File: config.mk
export PLATFORM = ihp-sg13g2
export DESIGN_NAME = field_merge_sched
export DESIGN_NICKNAME = d
export VERILOG_FILES = /design/src/rtl/field_merge_sched.sv
export SDC_FILE = /design/constraint.sdc
export NUM_CORES = 1
export LEC_CHECK = 0
export ABC_AREA = 1
export BUFFER_PORTS_ARGS = -buffer_cell sg13g2_buf_2
export CORE_MARGIN = 18
export CORE_UTILIZATION = 47
export DETAILED_ROUTE_END_ITERATION = 8
export PLACE_DENSITY = 0.85
export SYNTH_ARGS = -nofsm -noshare
export SYNTH_HDL_FRONTEND = slang
export SYNTH_SLANG_ARGS = --single-unit
export TNS_END_PERCENT = 100
File: constraint.sdc
create_clock -name clk -period 3.9 [get_ports clk]
set_input_delay 0.78 -clock clk [delete_from_list [all_inputs] [get_ports clk]]
set_output_delay 0.78 -clock clk [all_outputs]
set_load 0.01 [all_outputs]
File: src/rtl/field_merge_sched.sv
// Merges varint-encoder and raw-data FIFO heads into one byte stream ordered by field index.
// Optional stall watchdog is enabled with FIELD_MERGE_SCHED_WATCHDOG_EN.
module field_merge_sched #(
  parameter int unsigned IDX_W   = 10,
  parameter int unsigned TIMEOUT = 1024
) (
  input  logic             clk,
  input  logic             reset,
  input  logic             start,
  input  logic [IDX_W-1:0] field_count,
  input  logic             vl_empty,
  input  logic [79:0]      vl_data,
  input  logic [3:0]       vl_size,
  input  logic [IDX_W-1:0] vl_index,
  output logic             vl_pop,
  input  logic             rd_empty,
  input  logic [31:0]      rd_data,
  input  logic [3:0]       rd_wstrb,
  input  logic [IDX_W-1:0] rd_index,
  input  logic             rd_last,
  output logic             rd_pop,
  output logic [7:0]       out_data,
  output logic             out_valid,
  input  logic             out_ready,
  output logic             busy,
  output logic             done,
  output logic             err
);

  typedef enum logic [2:0] {StIdle, StPick, StEmitVl, StEmitRd, StErr} state_e;

  state_e           state_q;
  logic [IDX_W-1:0] next_idx_q;
  logic [IDX_W-1:0] count_q;
  logic [3:0]       byte_cnt_q;

  logic       accept;
  logic       pop_pending;
  logic       vl_hit;
  logic       rd_hit;
  logic       vl_size_ok;
  logic       last_field;
  logic       rd_wait;
  logic       rd_load;
  logic       rd_end;
  logic       vl_end;
  logic       field_end;
  logic       to_err;
  logic       wd_fire;
  logic [1:0] rd_first_lane;
  logic [1:0] rd_next_lane;
  logic       rd_has_next;
  logic [7:0] rd_first_byte;
  logic [7:0] rd_next_byte;
  logic [7:0] vl_next_byte;

  always_comb begin
    accept      = out_valid & out_ready;
    // A head being popped this cycle is stale; decisions wait one cycle for the new head.
    pop_pending = vl_pop | rd_pop;
    vl_hit      = !vl_empty && (vl_index == next_idx_q);
    rd_hit      = !rd_empty && (rd_index == next_idx_q);
    vl_size_ok  = (vl_size != 4'd0) && (vl_size <= 4'd10);
    last_field  = (next_idx_q + IDX_W'(1)) == count_q;

    rd_wait = (state_q == StEmitRd) && !out_valid && !rd_pop;
    rd_load = ((state_q == StPick) && !pop_pending && !vl_hit && rd_hit) || (rd_wait && rd_hit);
    rd_end  = (rd_load && (rd_wstrb == 4'b0000)) ||
              ((state_q == StEmitRd) && accept && !rd_has_next);
    vl_end  = (state_q == StEmitVl) && accept && ((byte_cnt_q + 4'd1) == vl_size);
    field_end = vl_end || (rd_end && rd_last);

    to_err = ((state_q == StPick) && !pop_pending &&
              ((vl_hit && !vl_size_ok) || (!vl_hit && !rd_hit && !vl_empty && !rd_empty))) ||
             (rd_wait && !rd_empty && !rd_hit) ||
             wd_fire;
  end

  // Lane search: lowest set strobe, and lowest set strobe above the current lane.
  always_comb begin
    rd_first_lane = 2'd0;
    rd_next_lane  = 2'd0;
    rd_has_next   = 1'b0;
    for (int i = 3; i >= 0; i--) begin
      if (rd_wstrb[i]) begin
        rd_first_lane = 2'(i);
      end
      if (rd_wstrb[i] && (4'(i) > byte_cnt_q)) begin
        rd_next_lane = 2'(i);
        rd_has_next  = 1'b1;
      end
    end
    rd_first_byte = rd_data[8*rd_first_lane +: 8];
    rd_next_byte  = rd_data[8*rd_next_lane +: 8];
    vl_next_byte  = 8'h00;
    for (int i = 1; i < 10; i++) begin
      if (4'(i) == (byte_cnt_q + 4'd1)) begin
        vl_next_byte = vl_data[8*i +: 8];
      end
    end
  end

`ifdef FIELD_MERGE_SCHED_WATCHDOG_EN
  localparam int unsigned WdW = $clog2(TIMEOUT + 1);

  logic [WdW-1:0] wd_cnt_q;
  logic           wd_stall;

  always_comb begin
    wd_stall = ((state_q == StPick) && !vl_hit && !rd_hit) || (out_valid && !out_ready);
    wd_fire  = wd_stall && (wd_cnt_q == WdW'(TIMEOUT - 1));
  end

  always_ff @(posedge clk or negedge reset) begin
    if (!reset) begin
      wd_cnt_q <= '0;
    end else if (!wd_stall || wd_fire) begin
      wd_cnt_q <= '0;
    end else begin
      wd_cnt_q <= wd_cnt_q + WdW'(1);
    end
  end
`else
  assign wd_fire = 1'b0;
`endif

  always_ff @(posedge clk or negedge reset) begin
    if (!reset) begin
      state_q    <= StIdle;
      next_idx_q <= '0;
      count_q    <= '0;
      byte_cnt_q <= '0;
      out_valid  <= 1'b0;
      out_data   <= 8'h00;
      vl_pop     <= 1'b0;
      rd_pop     <= 1'b0;
      busy       <= 1'b0;
      done       <= 1'b0;
      err        <= 1'b0;
    end else begin
      vl_pop <= 1'b0;
      rd_pop <= 1'b0;
      done   <= 1'b0;

      unique case (state_q)
        StIdle, StErr: begin
          busy <= 1'b0;
          if (start) begin
            count_q    <= field_count;
            next_idx_q <= '0;
            byte_cnt_q <= '0;
            err        <= 1'b0;
            if (field_count == '0) begin
              done    <= 1'b1;
              state_q <= StIdle;
            end else begin
              busy    <= 1'b1;
              state_q <= StPick;
            end
          end
        end
        StPick: begin
          if (!pop_pending) begin
            if (vl_hit && vl_size_ok) begin
              out_valid  <= 1'b1;
              out_data   <= vl_data[7:0];
              byte_cnt_q <= '0;
              state_q    <= StEmitVl;
            end else if (!vl_hit && rd_hit) begin
              state_q <= StEmitRd;
            end
          end
        end
        StEmitVl: begin
          if (accept && !vl_end) begin
            byte_cnt_q <= byte_cnt_q + 4'd1;
            out_data   <= vl_next_byte;
          end
        end
        StEmitRd: begin
          if (accept && rd_has_next) begin
            byte_cnt_q <= {2'b00, rd_next_lane};
            out_data   <= rd_next_byte;
          end
        end
        default: state_q <= StIdle;
      endcase

      if (rd_load && (rd_wstrb != 4'b0000)) begin
        out_valid  <= 1'b1;
        out_data   <= rd_first_byte;
        byte_cnt_q <= {2'b00, rd_first_lane};
      end

      if (vl_end || rd_end) begin
        out_valid  <= 1'b0;
        byte_cnt_q <= '0;
        vl_pop     <= vl_end;
        rd_pop     <= rd_end;
      end

      if (field_end) begin
        next_idx_q <= next_idx_q + IDX_W'(1);
        if (last_field) begin
          done    <= 1'b1;
          state_q <= StIdle;
        end else begin
          state_q <= StPick;
        end
      end

      if (to_err) begin
        state_q    <= StErr;
        err        <= 1'b1;
        busy       <= 1'b0;
        out_valid  <= 1'b0;
        byte_cnt_q <= '0;
      end
    end
  end

endmodule

File: ihp-sg13g2_excerpts/config.mk
# From ihp-sg13g2/config.mk (excerpt)
# The design's config.mk overrides what is set with ?=.
export DONT_USE_CELLS += \
sg13g2_lgcp_1 \
sg13g2_sighold \
sg13g2_slgcp_1 \
sg13g2_dfrbp_2
export MIN_ROUTING_LAYER    ?= Metal2
export MAX_ROUTING_LAYER    ?= Metal5
File: ihp-sg13g2_excerpts/tech.lef
# From ihp-sg13g2/lef/sg13g2_tech.lef (excerpt)
LAYER Metal2
  TYPE ROUTING ;
  DIRECTION VERTICAL ;
  PITCH 0.48 ;
  WIDTH 0.20 ;
END Metal2
LAYER Metal3
  TYPE ROUTING ;
  DIRECTION HORIZONTAL ;
  PITCH 0.42 ;
  WIDTH 0.20 ;
END Metal3
LAYER Metal4
  TYPE ROUTING ;
  DIRECTION VERTICAL ;
  PITCH 0.48 ;
  WIDTH 0.20 ;
END Metal4
LAYER Metal5
  TYPE ROUTING ;
  DIRECTION HORIZONTAL ;
  PITCH 0.42 ;
  WIDTH 0.20 ;
END Metal5
# From ihp-sg13g2/lef/sg13g2_stdcell.lef (excerpt)
SITE CoreSite
  CLASS CORE ;
  SIZE 0.48 BY 3.78 ;
END CoreSite
File: ihp-sg13g2_excerpts/setRC.tcl
# From ihp-sg13g2/setRC.tcl (excerpt)
# kohm/um and pF/um, for estimates until the routed wires are extracted.
set_layer_rc -layer Metal2 -resistance 2.53519E-03 -capacitance 1.69121E-04
set_layer_rc -layer Metal3 -resistance 1.54329E-03 -capacitance 1.82832E-04
set_layer_rc -layer Metal4 -resistance 6.31424E-04 -capacitance 1.66454E-04
set_layer_rc -layer Metal5 -resistance 6.84051E-04 -capacitance 8.57431E-05
set_wire_rc -signal -resistance 2.07259E-03 -capacitance 1.73072E-04
set_wire_rc -clock -resistance 2.48603E-03 -capacitance 1.44812E-04
File: ihp-sg13g2_excerpts/cells.lib
/* Excerpt of the cell library that the flow read, with its values unchanged. Cells: for some kinds
   of gate, the type with the most instances after synthesis of run 1. Some cells of the worst setup
   path after layout of run 1 are included. Some of that path's arcs have their delay table, with
   only the index points near the path's slews and loads. Of an arc's conditions, only those that
   set its delay on the path are kept. Other cells, attributes and tables are omitted. */
/* ihp-sg13g2/lib/sg13g2_stdcell_typ_1p20V_25C.lib */
library (sg13g2_stdcell_typ_1p20V_25C) {
  delay_model : table_lookup;
  capacitive_load_unit (1,pf);
  leakage_power_unit : "1pW";
  time_unit : "1ns";
  voltage_unit : "1V";
  nom_temperature : 25;
  nom_voltage : 1.2;
  operating_conditions (sg13g2_stdcell_typ_1p20V_25C) {
    process : 1;
    temperature : 25;
    voltage : 1.2;
  }
  lu_table_template (TIMING_DELAY_7x7ds1) {
    variable_1 : input_net_transition;
    variable_2 : total_output_net_capacitance;
  }
  cell (sg13g2_a21oi_1) {
    area : 9.072;
    cell_leakage_power : 114.477;
    pin (Y) {
      direction : "output";
      function : "!((A1*A2)+B1)";
      timing () {
        related_pin : "B1";
        timing_sense : negative_unate;
        timing_type : combinational;
        when : "(A1 * !A2)";
        cell_rise (TIMING_DELAY_7x7ds1) {
          index_1 ("0.0186, 0.0966, 0.174");
          index_2 ("0.001, 0.0234");
          values ( \
            "0.0442518, 0.177882", \
            "0.0714742, 0.213119", \
            "0.0880628, 0.246723" \
          );
        }
      }
    }
    pin (A1) {
      direction : "input";
      capacitance : 0.00301392;
      rise_capacitance : 0.00298592;
      fall_capacitance : 0.00304192;
    }
    pin (A2) {
      direction : "input";
      capacitance : 0.00304949;
      rise_capacitance : 0.00309582;
      fall_capacitance : 0.00300316;
    }
    pin (B1) {
      direction : "input";
      capacitance : 0.00287829;
      rise_capacitance : 0.0029488;
      fall_capacitance : 0.00280779;
    }
  }
  cell (sg13g2_buf_2) {
    area : 9.072;
    pin (X) {
      direction : "output";
      function : "A";
      timing () {
        related_pin : "A";
        timing_sense : positive_unate;
        timing_type : combinational;
        cell_fall (TIMING_DELAY_7x7ds1) {
          index_1 ("0.0186, 0.0966");
          index_2 ("0.001, 0.0468");
          values ( \
            "0.0610477, 0.122568", \
            "0.0973287, 0.160149" \
          );
        }
      }
    }
    pin (A) {
      direction : "input";
      capacitance : 0.00261926;
      rise_capacitance : 0.002663;
      fall_capacitance : 0.00257552;
    }
  }
  cell (sg13g2_dfrbpq_1) {
    area : 48.9888;
    cell_leakage_power : 510.516;
    pin (Q) {
      direction : "output";
      function : "IQ";
    }
    pin (CLK) {
      direction : "input";
      capacitance : 0.00276968;
      rise_capacitance : 0.00296935;
      fall_capacitance : 0.00253673;
    }
    pin (D) {
      direction : "input";
      capacitance : 0.00141962;
      rise_capacitance : 0.00140953;
      fall_capacitance : 0.00142972;
    }
    pin (RESET_B) {
      direction : "input";
      capacitance : 0.00508666;
      rise_capacitance : 0.00509659;
      fall_capacitance : 0.00507838;
    }
    ff (IQ,IQN) {
      clear : "RESET_B'";
      clocked_on : "CLK";
      next_state : "D";
    }
  }
  cell (sg13g2_inv_1) {
    area : 5.4432;
    cell_leakage_power : 63.0032;
    pin (Y) {
      direction : "output";
      function : "!(A)";
    }
    pin (A) {
      direction : "input";
      capacitance : 0.00286745;
      rise_capacitance : 0.0029192;
      fall_capacitance : 0.00281571;
    }
  }
  cell (sg13g2_inv_4) {
    area : 10.8864;
    pin (Y) {
      direction : "output";
      function : "!(A)";
      timing () {
        related_pin : "A";
        timing_sense : negative_unate;
        timing_type : combinational;
        cell_rise (TIMING_DELAY_7x7ds1) {
          index_1 ("0.0966, 0.174");
          index_2 ("0.001, 0.0936");
          values ( \
            "0.031066, 0.126824", \
            "0.0379709, 0.16034" \
          );
        }
      }
    }
    pin (A) {
      direction : "input";
      capacitance : 0.0112211;
      rise_capacitance : 0.0114223;
      fall_capacitance : 0.0110198;
    }
  }
  cell (sg13g2_nand2_1) {
    area : 7.2576;
    cell_leakage_power : 81.2456;
    pin (Y) {
      direction : "output";
      function : "!(A*B)";
    }
    pin (A) {
      direction : "input";
      capacitance : 0.00288593;
      rise_capacitance : 0.00292764;
      fall_capacitance : 0.00284422;
    }
    pin (B) {
      direction : "input";
      capacitance : 0.00297812;
      rise_capacitance : 0.00309603;
      fall_capacitance : 0.0028602;
    }
  }
  cell (sg13g2_nand3_1) {
    area : 9.072;
    pin (Y) {
      direction : "output";
      function : "!(A*B*C)";
      timing () {
        related_pin : "A";
        timing_sense : negative_unate;
        timing_type : combinational;
        cell_fall (TIMING_DELAY_7x7ds1) {
          index_1 ("0.0186, 0.0966");
          index_2 ("0.001, 0.0234");
          values ( \
            "0.0439296, 0.180243", \
            "0.0694206, 0.217081" \
          );
        }
      }
      timing () {
        related_pin : "C";
        timing_sense : negative_unate;
        timing_type : combinational;
        cell_fall (TIMING_DELAY_7x7ds1) {
          index_1 ("0.0186, 0.0966, 0.174, 0.3294");
          index_2 ("0.001, 0.0234, 0.039, 0.0648");
          values ( \
            "0.0571511, 0.192513, 0.285443, 0.439264", \
            "0.0828929, 0.223763, 0.317191, 0.471129", \
            "0.099889, 0.250183, 0.344842, 0.499122", \
            "0.123249, 0.295429, 0.395541, 0.55316" \
          );
        }
      }
    }
    pin (A) {
      direction : "input";
      capacitance : 0.00287977;
      rise_capacitance : 0.00291574;
      fall_capacitance : 0.0028438;
    }
    pin (B) {
      direction : "input";
      capacitance : 0.00300949;
      rise_capacitance : 0.00311491;
      fall_capacitance : 0.00290407;
    }
    pin (C) {
      direction : "input";
      capacitance : 0.00297917;
      rise_capacitance : 0.00310025;
      fall_capacitance : 0.00285809;
    }
  }
  cell (sg13g2_nor2b_2) {
    area : 12.7008;
    pin (Y) {
      direction : "output";
      function : "!(A+!B_N)";
      timing () {
        related_pin : "A";
        timing_sense : negative_unate;
        timing_type : combinational;
        cell_rise (TIMING_DELAY_7x7ds1) {
          index_1 ("0.0186, 0.0966");
          index_2 ("0.001, 0.0468");
          values ( \
            "0.0307219, 0.166918", \
            "0.0513053, 0.202243" \
          );
        }
      }
    }
    pin (A) {
      direction : "input";
      capacitance : 0.00567165;
      rise_capacitance : 0.00582798;
      fall_capacitance : 0.00551533;
    }
    pin (B_N) {
      direction : "input";
      capacitance : 0.00268047;
      rise_capacitance : 0.00272502;
      fall_capacitance : 0.00263592;
    }
  }
  cell (sg13g2_o21ai_1) {
    area : 9.072;
    cell_leakage_power : 126.64;
    pin (Y) {
      direction : "output";
      function : "!((A1+A2)*B1)";
    }
    pin (A1) {
      direction : "input";
      capacitance : 0.00337155;
      rise_capacitance : 0.00346418;
      fall_capacitance : 0.00327892;
    }
    pin (A2) {
      direction : "input";
      capacitance : 0.0033406;
      rise_capacitance : 0.00352754;
      fall_capacitance : 0.00315366;
    }
    pin (B1) {
      direction : "input";
      capacitance : 0.00320963;
      rise_capacitance : 0.00329962;
      fall_capacitance : 0.00311964;
    }
  }
  cell (sg13g2_xor2_1) {
    area : 14.5152;
    pin (X) {
      direction : "output";
      function : "(A^B)";
      timing () {
        related_pin : "A";
        timing_sense : positive_unate;
        timing_type : combinational;
        when : "!B";
        cell_fall (TIMING_DELAY_7x7ds1) {
          index_1 ("0.0186, 0.0966");
          index_2 ("0.001, 0.0234");
          values ( \
            "0.0876569, 0.14919", \
            "0.116582, 0.179129" \
          );
        }
      }
    }
    pin (A) {
      direction : "input";
      capacitance : 0.00574527;
      rise_capacitance : 0.00581365;
      fall_capacitance : 0.00567688;
    }
    pin (B) {
      direction : "input";
      capacitance : 0.00513561;
      rise_capacitance : 0.00521677;
      fall_capacitance : 0.00505445;
    }
  }
}
* Use of the excerpt's cells after synthesis of run 1 *
instances and area
  cell              number  total area (µm²)
  nand2_1           139     1,008.8
  inv_1             69      375.6
  o21ai_1           47      426.4
  a21oi_1           42      381.0
  dfrbpq_1          41      2,008.5
  nand3_1           38      344.7
  xor2_1            5       72.6
  buf_2             5       45.4
  inv_4             3       32.7
  nor2b_2           2       25.4
  other types (25)  222     2,510.4
  all cells         613     7,231.5

* Cell delays on the worst setup path of the routed design of run 1 *
Loads are pin plus wire capacitance. Wire resistance can move a delay away from a plain table lookup.

launch
  path type = input to register
  arrival at the input port = 0.7800 ns

arc by arc
  cell      timing arc  edge in and out  wire delay to the input (ns)  input transition (ns)  load (pF)  arc delay (ns)  arrival at the output (ns)
  buf_2     A->X        fall->fall       0.0000                        0.0001                 0.0085     0.0624          0.8424
  xor2_1    A->X        fall->fall       0.0001                        0.0252                 0.0089     0.1117          0.9543
  nor4_2    C->Y        fall->rise       0.0001                        0.0838                 0.0091     0.1601          1.1144
  nand2b_1  B->Y        rise->fall       0.0001                        0.1382                 0.0073     0.1012          1.2157
  nor2b_2   A->Y        fall->rise       0.0001                        0.0657                 0.0317     0.1397          1.3554
  nand3_1   C->Y        rise->fall       0.0010                        0.1484                 0.0359     0.3168          1.6733
  nand2_1   B->Y        fall->rise       0.0006                        0.3114                 0.0062     0.1128          1.7867
  nand3_1   A->Y        rise->fall       0.0000                        0.0862                 0.0120     0.1380          1.9247
  inv_4     A->Y        fall->rise       0.0001                        0.1277                 0.0068     0.0406          1.9654
  buf_1     A->X        rise->rise       0.0000                        0.0328                 0.0323     0.1460          2.1115
  buf_1     A->X        rise->rise       0.0005                        0.1372                 0.0349     0.1925          2.3044
  nor2_1    B->Y        rise->fall       0.0004                        0.1481                 0.0050     0.0673          2.3721
  a21oi_1   B1->Y       fall->rise       0.0000                        0.0452                 0.0018     0.0582          2.4303

end of the path
  arrival = 2.4303 ns
  data required time = 4.0143 ns
  slack = 1.5840 ns

==> results of run 1 <==
worst min-delay path, stage by stage (launching register included):
cell and delay [ps]:
sg13g2_dfrbpq_1 180, sg13g2_inv_1 40, sg13g2_o21ai_1 50
synthesized netlist by cell type, types with 16 or more instances:
master and number:
sg13g2_nand3_1 38, sg13g2_nand2_1 139, sg13g2_o21ai_1 47, sg13g2_dfrbpq_1 41
sg13g2_a22oi_1 19, sg13g2_nand2_2 18, sg13g2_a21oi_1 42, sg13g2_xnor2_1 18
sg13g2_inv_1 69, sg13g2_nor2_1 39, sg13g2_a221oi_1 16, sg13g2_nand4_1 16
registers in the layout, indices dropped and copies added, names as in the netlist:
register    cells
vl_pop          1
count_q        10
out_valid       1
err             1
byte_cnt_q      4
out_data        8
next_idx_q     10
state_q         3
rd_pop          1
busy            1
done            1
through the flow:
stage	std cells	setup slack, ps
2_1_floorplan	613	1996
3_3_place_gp	783	1468
3_5_place_dp	783	1356
4_1_cts	799	1593
5_1_grt	799	1402
6_report	799	1584
worst min path at each step:
stage                              endpoint  slack (ps)  cells past startpoint
finish              out_data[2]$_DFFE_PN0P_         310                      2
floorplan            count_q[2]$_DFFE_PN0P_         290                      2
global placement    out_data[0]$_DFFE_PN0P_         290                      2
CTS                 out_data[2]$_DFFE_PN0P_         310                      2
detailed placement         busy$_DFFE_PN0P_         300                      2
global route        out_data[7]$_DFFE_PN0P_         330                      2
where the power goes:
part           internal [mW]  switching, mW
logic                  0.306          0.456
registers              0.744         0.0605
clock network         0.0901          0.102
kinds of logic after synthesis:
kind of cell           count (synthesis)  synth area share (%)
AO/OA/AOI/OAI                        132                 18.71
AND/OR/NAND/NOR                      310                 36.51
multiplexers                           4                 1.004
buffers and inverters                103                 11.39
flip-flops                            41                 27.77
XOR/XNOR                              23                 4.617
per-layer routing:
metal,part of all wire (%),vias up,routed length (µm)
Metal1,-,2438,-
Metal2,48,2187,9877
Metal3,49,166,10120
Metal4,3.6,2,751
Metal5,0,-,0
area by class of cell:
type                    instances  area (µm²)
fillers                       879        6169
multi-input cells             469        4400
flip-flops and latches         41        2009
repair buffers                197        1738
inverters                      76       437.3
clock buffers                   9       130.6
clock inverters                 7       38.10
==> implementation parameters, run 1 <==
Parameter                              Value

Die
  Die span in y    160.0 µm
  DIE AREA    25610 µm²
  Ports    171
  Horizontal die dimension    160.0 µm
  Initial core utilization    48.47%
  Core area    14920 µm²
  Number of standard-cell rows in the floorplan    32
  Well-tap cell count    0

Timing
  Number of max-fanout violations in the final report    0
  Worst Hold Slack    308.2 ps
  Period utilisation layout    59.39%
  Slew @ Worst Pin    311.4 ps
  Setup TNS    0 ps
  Worst max-slew margin expressed relative to the limit    87.58%
  RSZ-0062 raised after global routing    false
  Final Critical Period    2316 ps
  Final-report hold violation count    0
  Setup violators final    0
  Count of pins over their slew limit    0
  Clock Skew    6.876 ps
  Maximum frequency from static timing analysis    431.8 MHz

Final layout
  Area delta synth->final    21.02%
  Number of antenna diodes    0
  Share of cells above drive strength 1    28.04%
  Number of nets in the final layout    951
  Design Area, Final    8753 µm²
  Commonest non-fill, non-tap cell in the layout    sg13g2_buf_2
  Core Util, Final    58.66%
  Top library cells by usage in the layout, fill and taps aside    170 x sg13g2_buf_2, 139 x sg13g2_nand2_1, 76 x sg13g2_inv_1, 47 x sg13g2_o21ai_1, 42 x sg13g2_a21oi_1

Status
  Run status    finished, final reports clean

GRT
  GRT Resource Usage Total    10.89%
  Initial antenna violation count    0
  Metal2 track utilization from global routing    26.07%
  Busiest metal layer after global routing    Metal2
  Maximum number of pins on one net before global-route repair    9
  Total congestion overflow    0
  Via count of the first global-routing pass    4948
  Global-route wire length before repair    32070 µm
  Metal4 Usage GRT    0.05306%
  Metal3 Resource Use GR    18.29%

Critical path
  Class of the most critical setup path    input port to flop
  Maximum net fanout on the critical path    8
  Launching element type of the critical path    input port
  Startpoint of the most critical setup path    rd_index[6]
  Path length in cells of the critical path    13
  Critical register-to-register path startpoint    state_q[1]$_DFFE_PN0P_
  Endpoint of the worst-slack reg-to-reg timing path    out_data[3]$_DFFE_PN0P_
  Critical Path Sink Type    flop
  Worst Path Arrival    2430 ps
  CP delay by family, top    simple AND/OR/NAND/NOR gates
  Max incr delay on CP    320 ps
  Last element of the critical path    out_data[3]$_DFFE_PN0P_
  Buffering stage count on the worst path with inverters included    4
  Cell with the biggest individual delay on the critical path    sg13g2_nand3_1
  Crit path cell chain    buf_2 -> xor2_1 -> nor4_2 -> nand2b_1 -> nor2b_2 -> nand3_1 -> nand2_1 -> nand3_1 -> inv_4 -> buf_1 -> buf_1 -> nor2_1 -> a21oi_1
  Register-to-register setup slack    1870 ps
  Endpoint required time on the critical path    4010 ps
  Depth of the worst register-to-register path    15

Clock network
  Source-to-sink clock delay at the later pin of the worst-skew pair    240 ps
  Number of CTS-inserted buffers    9
  Post-CTS Setup Repair Bufs    0
  Number of hold buffers added after cts    0
  CTS H-Tree Depth    3
  Clock Sinks    41
  Maximum buffer depth of the clock tree    2
  Clk slew on worst S/H paths    40 ps
  CTS-repair resized insts    0
  CTS tree    done
  Library cell used as clock root buffer    sg13g2_buf_4

Synthesis
  Cell taking the most area after synthesis    sg13g2_dfrbpq_1
  Count of synthesis-stage warnings from yosys    1
  Number of nets produced by synthesis    770
  Synth top area cells    sg13g2_dfrbpq_1 28%, sg13g2_nand2_1 14%, sg13g2_o21ai_1 5.9%
  Gate count after technology mapping    613
  Synthesized cell area    7232 µm²
  Sequential area share after synthesis    27.77%
  Primary flip-flop cell chosen by synthesis mapping    sg13g2_dfrbpq_1
  Synth unique cells    35
  Mean instance size in the synthesized netlist    11.80 µm²
  Fraction of post-synthesis cell area in the top cell type by area    27.77%
  Synth Register Bits    41

Placed design
  Final GP Congestion    0.6348
  IO buf count    170
  Placed wire-length estimate after detailed placement    17800 µm
  Placement-stage cell area    8584 µm²

Drt
  Via count    4793
  Via/cell ratio    5.999
  Wire length per cell after detailed routing    25.97 µm
  Final routed DRC violation total    0
  DRC marker count from the first detailed-route iteration    435
  Antenna-violating nets left    0
  DR pass1 iterations    5
  Total wire length after detailed routing    20750 µm

Pwr
  Sum of internal, switching and leakage power    1.760 mW
  Cell Pwr Density    201.0 nW/µm²
  Cell leakage power    426.5 nW
  Worst VDD drop    5.424 mV

Flow run
  MaxCap Viol Count    0

Worst hold path
  Hold_sp    out_data[2]$_DFFE_PN0P_
  HP Class    flop to flop
(Power assumes the default switching activity.)
==> run 2, diff against run 1 <==
clock period = 2.3 ns   (was 3.9 ns; I/O delays follow)
==> run 2 against run 1 <==
Compared with the run above:
- largest power group unchanged
- sequential power rose by 69%
- power rose by 69%
- non-clock buffer count rose by 1
- worst hold slack got worse by 1.3 ps
- via count rose by 0.52%
- clock skew fell by 2.5 ps
- first-iteration DRC count fell by 17%
==> implementation parameters, run 2 (synthesized netlist as in run 1, its figures left out) <==
Parameter                              Value

Status
  Run status    finished, final reports clean

GRT
  Maximum number of pins on one net before global-route repair    9 (unchanged)
  Global-route wire length before repair    31170 µm (-2.8%)
  Via count of the first global-routing pass    4817 (-2.6%)
  Total congestion overflow    0 (unchanged)
  Initial antenna violation count    0 (unchanged)
  GRT Resource Usage Total    10.51% (-0.38 points)

Drt
  Metal3 Routed Length    10180 µm (+0.58%)
  Via count    4818 (+0.52%)
  Total wire length after detailed routing    20610 µm (-0.67%)
  Final routed DRC violation total    0 (unchanged)
  DR WL Metal4    954 µm (+27%)
  Wire length the detailed router placed on Metal2    9416 µm (-4.7%)
  DRC marker count from the first detailed-route iteration    360 (-17%)
  Antenna-violating nets left    0 (unchanged)
  Top routing layer in use    Metal5
  Wire length per cell after detailed routing    25.76 µm (-0.79%)
  Via/cell ratio    6.023 (+0.40%)
  DR pass1 iterations    4 (-1)

Placed design
  IO buf count    170 (unchanged)
  Final GP Congestion    0.6359 (+0.17%)
  Placed wire-length estimate after detailed placement    17840 µm (+0.22%)

Timing
  Final-report hold violation count    0 (unchanged)
  Worst max-slew margin expressed relative to the limit    85.65% (-1.9 points)
  Period utilisation layout    80.64%
  Maximum frequency from static timing analysis    539.1 MHz
  Worst Hold Slack    306.9 ps (-1.277 ps)
  Final Critical Period    1855 ps
  Clock Skew    4.369 ps (-2.507 ps)
  Setup TNS    0 ps (unchanged)
  RSZ-0062 raised after global routing    false
  Count of pins over their slew limit    0 (unchanged)
  Setup violators final    0 (unchanged)
  Number of max-fanout violations in the final report    0 (unchanged)
  Slew @ Worst Pin    359.8 ps (+48.45 ps)

Die
  Well-tap cell count    0 (unchanged)
  Initial core utilization    48.47% (unchanged)
  Number of standard-cell rows in the floorplan    32 (unchanged)
  DIE AREA    25610 µm² (unchanged)
  Die span in y    160.0 µm (unchanged)
  Core area    14920 µm² (unchanged)
  Horizontal die dimension    160.0 µm (unchanged)
  Ports    171 (unchanged)

Worst hold path
  HP Class    flop to flop

Pwr
  Relative contribution of the clock network to total power    10.9% (about the same)
  Power share of the sequential group    45.7% (about the same)
  Worst VDD drop    8.044 mV (+48%)
  Cell Pwr Density    339.3 nW/µm² (+69%)
  Share of total power in combinational logic    43.4% (about the same)
  P_sw    1.036 mW (+67%)
  Switching fraction of total power    34.83% (-0.33 points)
  Internal power    1.938 mW (+70%)
  Cell leakage power    428.5 nW (+0.45%)

Final layout
  Number of antenna diodes    0 (unchanged)
  Share of cells above drive strength 1    28.13% (+0.090 points)
  Area delta synth->final    21.22%
  Number of nets in the final layout    952 (+0.11%)
  Commonest non-fill, non-tap cell in the layout    sg13g2_buf_2
  Top library cells by usage in the layout, fill and taps aside    170 x sg13g2_buf_2, 139 x sg13g2_nand2_1, 76 x sg13g2_inv_1, 47 x sg13g2_o21ai_1, 42 x sg13g2_a21oi_1
  Top flop regs    count_q (10), next_idx_q (10), out_data (8)
  Core Util, Final    58.75% (+0.097 points)

Critical path
  Launching element type of the critical path    flop
  Worst Path Arrival    1950 ps (-480 ps)
  Critical Path Sink Type    flop
  Endpoint required time on the critical path    2390 ps (-1620 ps)
  Maximum net fanout on the critical path    6 (-2)
  Class of the most critical setup path    flop to flop

Clock network
  Library cell used as clock root buffer    sg13g2_buf_4
  Clock Sinks    41 (unchanged)
  CTS-repair resized insts    0 (unchanged)
  Number of hold buffers added after cts    0 (unchanged)
  Clk slew on worst S/H paths    50 ps (about the same)
  Post-CTS Setup Repair Bufs    0 (unchanged)
  Number of CTS-inserted buffers    9 (unchanged)
  CTS tree    done
  Maximum buffer depth of the clock tree    2 (unchanged)
  Source-to-sink clock delay at the later pin of the worst-skew pair    220 ps (-20 ps)
  CTS H-Tree Depth    3 (unchanged)

Flow run
  MaxCap Viol Count    0 (unchanged)
## run 2: cell count changes in the layout (fill, tap and decap cells not counted)
cell          change
sg13g2_buf_4      +1
## run 2: area by class of cell
| class | count | area, µm² |
|---|---|---|
| Fill cell | 862 | 6154 |
| Clock buffer | 9 | 130.6 |
| Clock inverter | 7 | 38.10 |
| Sequential cell | 41 | 2009 |
| Timing Repair Buffer | 198 | 1753 |
| Multi-Input combinational cell | 469 | 4400 |
| Inverter | 76 | 437.3 |
## run 2: critical path, stage by stage, from the launching register on
cell and delay, ps:
sg13g2_dfrbpq_1 230, sg13g2_nor2b_2 130, sg13g2_inv_2 60, sg13g2_nor2_2 120, sg13g2_inv_1 100, sg13g2_nor3_1 130
sg13g2_nand4_1 240, sg13g2_nand3_1 210, sg13g2_nand2_2 130, sg13g2_buf_1 150, sg13g2_buf_1 130, sg13g2_o21ai_1 100
## run 2: through the flow
stage          setup slack, ps  instances  power [mW]  cell area (µm²)
6_report                 445.2        800       2.975             8767
4_1_cts                  450.3        800       2.973             8767
5_1_grt                  250.8        800       3.177             8767
3_5_place_dp             244.2        784       2.649             8598
2_1_floorplan            716.5        613       2.278             7232
3_3_place_gp             344.4        784       2.602             8598
## run 2: routing by layer
| metal | vias up | track usage, % |
|---|---|---|
| Metal1 | 2436 | - |
| Metal2 | 2176 | 24.23 |
| Metal3 | 202 | 18.37 |
| Metal4 | 4 | 0.05306 |
| Metal5 | - | 0 |
## run 2: power groups by stage
stage | registers (mW) | clock network [mW] | logic, mW
floorplan | 1.36 | 0 | 0.923
global placement | 1.37 | 0 | 1.23
detailed placement | 1.37 | 0 | 1.28
CTS | 1.36 | 0.333 | 1.28
global route | 1.38 | 0.364 | 1.43
finish | 1.36 | 0.324 | 1.29
## run 2: path summary, 6_finish.rpt
kind                                        start                        end  slack, ps  cells past startpoint
setup / recovery           state_q[1]$_DFFE_PN0P_  next_idx_q[0]$_DFFE_PN0P_        450                     11
hold / removal                   busy$_DFFE_PN0P_           busy$_DFFE_PN0P_        310                      2
setup reg to reg           state_q[1]$_DFFE_PN0P_  next_idx_q[0]$_DFFE_PN0P_        450                     11
hold reg to reg                  busy$_DFFE_PN0P_           busy$_DFFE_PN0P_        310                      2
max in group asynchronous                   reset  next_idx_q[6]$_DFFE_PN0P_       1340                      3
min in group asynchronous                   reset    out_data[7]$_DFFE_PN0P_        430                      1
==> run 3, diff against run 2 <==
ABC_AREA = 0   (was 1)
PLACE_DENSITY = 0.84   (was 0.85)
clock period = 1.91 ns   (was 2.3 ns; I/O delays follow)
==> run 3 against run 2 <==
Compared with the run above:
- maximum frequency is 3.8% higher
- via count increased by 0.44%
- critical path depth decreased by 2
- flip-flop and latch count unchanged
- largest power group is now combinational logic
==> implementation parameters, run 3 <==
Parameter                              Value

Status
  Run status    finished, final reports clean

Timing
  Setup violators final    0 (unchanged)
  Setup TNS    0 ps (unchanged)
  Count of pins over their slew limit    0 (unchanged)
  Clock Skew    6.793 ps (+2.424 ps)
  Period utilisation layout    93.51% (+13 points)
  RSZ-0062 raised after global routing    false
  Maximum frequency from static timing analysis    559.9 MHz (+3.8%)
  Slew @ Worst Pin    372.6 ps (+12.73 ps)
  Final Critical Period    1786 ps (-68.69 ps)
  Number of max-fanout violations in the final report    0 (unchanged)
  Final-report hold violation count    0 (unchanged)
  Worst max-slew margin expressed relative to the limit    85.14% (-0.51 points)

Final layout
  Area delta synth->final    19.32%
  Non-filler instance count after layout    725 (-9.4%)
  Top library cells by usage in the layout, fill and taps aside    177 x sg13g2_buf_2, 58 x sg13g2_mux2_1, 58 x sg13g2_buf_1, 39 x sg13g2_dfrbpq_1, 35 x sg13g2_nor2_1
  Commonest non-fill, non-tap cell in the layout    sg13g2_buf_2
  Share of cells above drive strength 1    29.66% (+1.5 points)
  Top flop regs    count_q (10), next_idx_q (10), out_data (8)
  Number of nets in the final layout    877 (-7.9%)
  Number of antenna diodes    0 (unchanged)

Clock network
  Library cell used as clock root buffer    sg13g2_buf_4
  Source-to-sink clock delay at the later pin of the worst-skew pair    230 ps (about the same)
  Clock Sinks    41 (unchanged)
  CTS H-Tree Depth    3 (unchanged)
  CTS tree    done
  Maximum buffer depth of the clock tree    2 (unchanged)
  Clk slew on worst S/H paths    40 ps (about the same)
  Number of hold buffers added after cts    0 (unchanged)
  Number of CTS-inserted buffers    9 (unchanged)

Pwr
  Cell Pwr Density    471.3 nW/µm² (+39%)
  Worst VDD drop    9.556 mV (+19%)
  Cell leakage power    502.8 nW (+17%)

Placed design
  IO buf count    170 (unchanged)
  Final GP Congestion    0.6151 (-3.3%)
  Placed instance count    702 (-10%)
  Placed wire-length estimate after detailed placement    18370 µm (+3.0%)

Drt
  Via count    4839 (+0.44%)
  Via/cell ratio    6.674 (+11%)
  Wire length the detailed router placed on Metal2    10420 µm (+11%)
  DR WL Metal4    1168 µm (+22%)
  Antenna-violating nets left    0 (unchanged)
  Metal3 Routed Length    9982 µm (-1.9%)
  Final routed DRC violation total    0 (unchanged)
  DR pass1 iterations    5 (+1)
  Wire length per cell after detailed routing    29.80 µm (+16%)
  DRC marker count from the first detailed-route iteration    341 (-5.3%)
  Total wire length after detailed routing    21600 µm (+4.8%)

GRT
  Global-route wire length before repair    33420 µm (+7.2%)
  Total congestion overflow    0 (unchanged)
  GRT Resource Usage Total    10.43% (-0.081 points)
  Via count of the first global-routing pass    4925 (+2.2%)
  Maximum number of pins on one net before global-route repair    9 (unchanged)
  Initial antenna violation count    0 (unchanged)

Synthesis
  Mean instance size in the synthesized netlist    15.34 µm² (+30%)
  Sequential area share after synthesis    25.43% (-2.3 points)
  Synthesized cell area    7900 µm² (+9.2%)
  Number of nets produced by synthesis    672 (-13%)
  Synth top area cells    sg13g2_dfrbpq_1 25%, sg13g2_mux2_1 13%, sg13g2_a22oi_1 4.1%
  Cell taking the most area after synthesis    sg13g2_dfrbpq_1
  Count of synthesis-stage warnings from yosys    1 (unchanged)
  Synth Register Bits    41 (unchanged)
  Top cells by instance count after synthesis    58 x sg13g2_mux2_1, 41 x sg13g2_dfrbpq_1, 35 x sg13g2_nor2_1, 32 x sg13g2_o21ai_1, 30 x sg13g2_a22oi_1
  Fraction of post-synthesis cell area in the top cell type by area    25.43% (-2.3 points)
  Synth unique cells    39 (+11%)
  Leading cell type by number of instances after synthesis    sg13g2_mux2_1
  Primary flip-flop cell chosen by synthesis mapping    sg13g2_dfrbpq_1
  Gate count after technology mapping    515 (-16%)

Critical path
  CP delay by family, top    simple AND/OR/NAND/NOR gates
  Max incr delay on CP    300 ps (+60 ps)
  Worst Path Arrival    1900 ps (-50 ps)
  Class of the most critical setup path    flop to flop
  Register-to-register setup slack    120 ps (-320 ps)
  Critical Path Sink Type    flop
  Cell with the biggest individual delay on the critical path    sg13g2_nor2_1
  Crit path cell chain    buf_1 -> nor4_2 -> buf_1 -> and2_1 -> nor3_1 -> nor2_1 -> a22oi_1 -> a21oi_1 -> mux2_1
  Buffering stage count on the worst path with inverters included    2 (-2)
  Launching element type of the critical path    flop
  Maximum net fanout on the critical path    8 (+2)
  Critical path's most frequent cell    sg13g2_buf_1
  Endpoint required time on the critical path    2020 ps (-370 ps)

Die
  DIE AREA    27440 µm² (+7.1%)
  Initial core utilization    47.61% (-0.86 points)
  Ports    171 (unchanged)
  Horizontal die dimension    165.6 µm (+3.5%)
  Core area    16590 µm² (+11%)
  Number of standard-cell rows in the floorplan    34 (+6.3%)
  Well-tap cell count    0 (unchanged)
  Die span in y    165.6 µm (+3.5%)

Flow run
  MaxCap Viol Count    0 (unchanged)

Worst hold path
  HP Class    flop to flop
[run 3: cells by family (layout without fill, tap and decap cells)]
family / after synthesis / in the layout / share of synthesized area [%]
AND/OR/NAND/NOR: 203 / 203 / 26.12
AO/OA/AOI/OAI: 110 / 110 / 14.89
multiplexers: 68 / 68 / 17.69
buffers and inverters: 63 / 273 / 10.36
flip-flops: 41 / 41 / 25.43
XOR/XNOR: 30 / 30 / 5.513
[run 3: timing repair]
action	4_1_cts	5_1_grt
endpoints found under the setup margin	0	21
resized for setup	0	4
setup buffers	0	7
[run 3: worst register-to-register path: cells and delay by family, from the launching register on]
family	cells	stage delay [ps]
simple gates	4	690
buf+inv	2	360
compound gates	2	280
flops	1	230
mux	1	120
[run 3: worst paths after layout]
kind                                              to                      start  depth (start not counted)
min in group asynchronous  next_idx_q[1]$_DFFE_PN0P_                      reset                          1
min                                 busy$_DFFE_PN0P_           busy$_DFFE_PN0P_                          2
min reg2reg                         busy$_DFFE_PN0P_           busy$_DFFE_PN0P_                          2
max in group asynchronous     count_q[1]$_DFFE_PN0P_                      reset                          3
max reg2reg                  out_data[2]$_DFFE_PN0P_  byte_cnt_q[1]$_DFFE_PN0P_                          9
max                          out_data[2]$_DFFE_PN0P_  byte_cnt_q[1]$_DFFE_PN0P_                          9
[run 3: layout make-up]
type                       count  area [µm²]
sequential                    41        2012
inverter                      20       108.9
multi-input combinational    411        5080
clock inverter                 7       38.10
timing repair buffer         237        2056
clock buffer                   9       130.6
fill                         927        7169
[run 3: power by group]
group / internal, mW / switching (mW)
combinational: 1.18 / 1.18
clock: 0.184 / 0.212
sequential: 1.54 / 0.141
total: 2.91 / 1.53
[run 3: stage by stage]
stage / worst slack, ps / utilization [%] / total power [mW] / hold slack [ps] / instance area (µm²)
floorplan: 209.5 / - / 3.409 / 304.9 / 7900
global placement: 44.31 / 55.30 / 3.928 / 302.7 / 9177
detailed placement: -30.42 / 55.30 / 4.020 / 304.9 / 9177
CTS: 42.10 / 56.32 / 4.424 / 317.2 / 9346
global route: 5.960 / 56.80 / 4.729 / 326.0 / 9426
finish: 123.9 / 56.80 / 4.443 / 313.7 / 9426
[run 3: per-layer routing]
metal	vias to the layer above	share of wire, %	GRT usage [%]
Metal1	2342	-	-
Metal3	223	46	16.72
Metal2	2271	48	25.87
Metal4	3	5.4	0.2474
Metal5	-	0.14	0
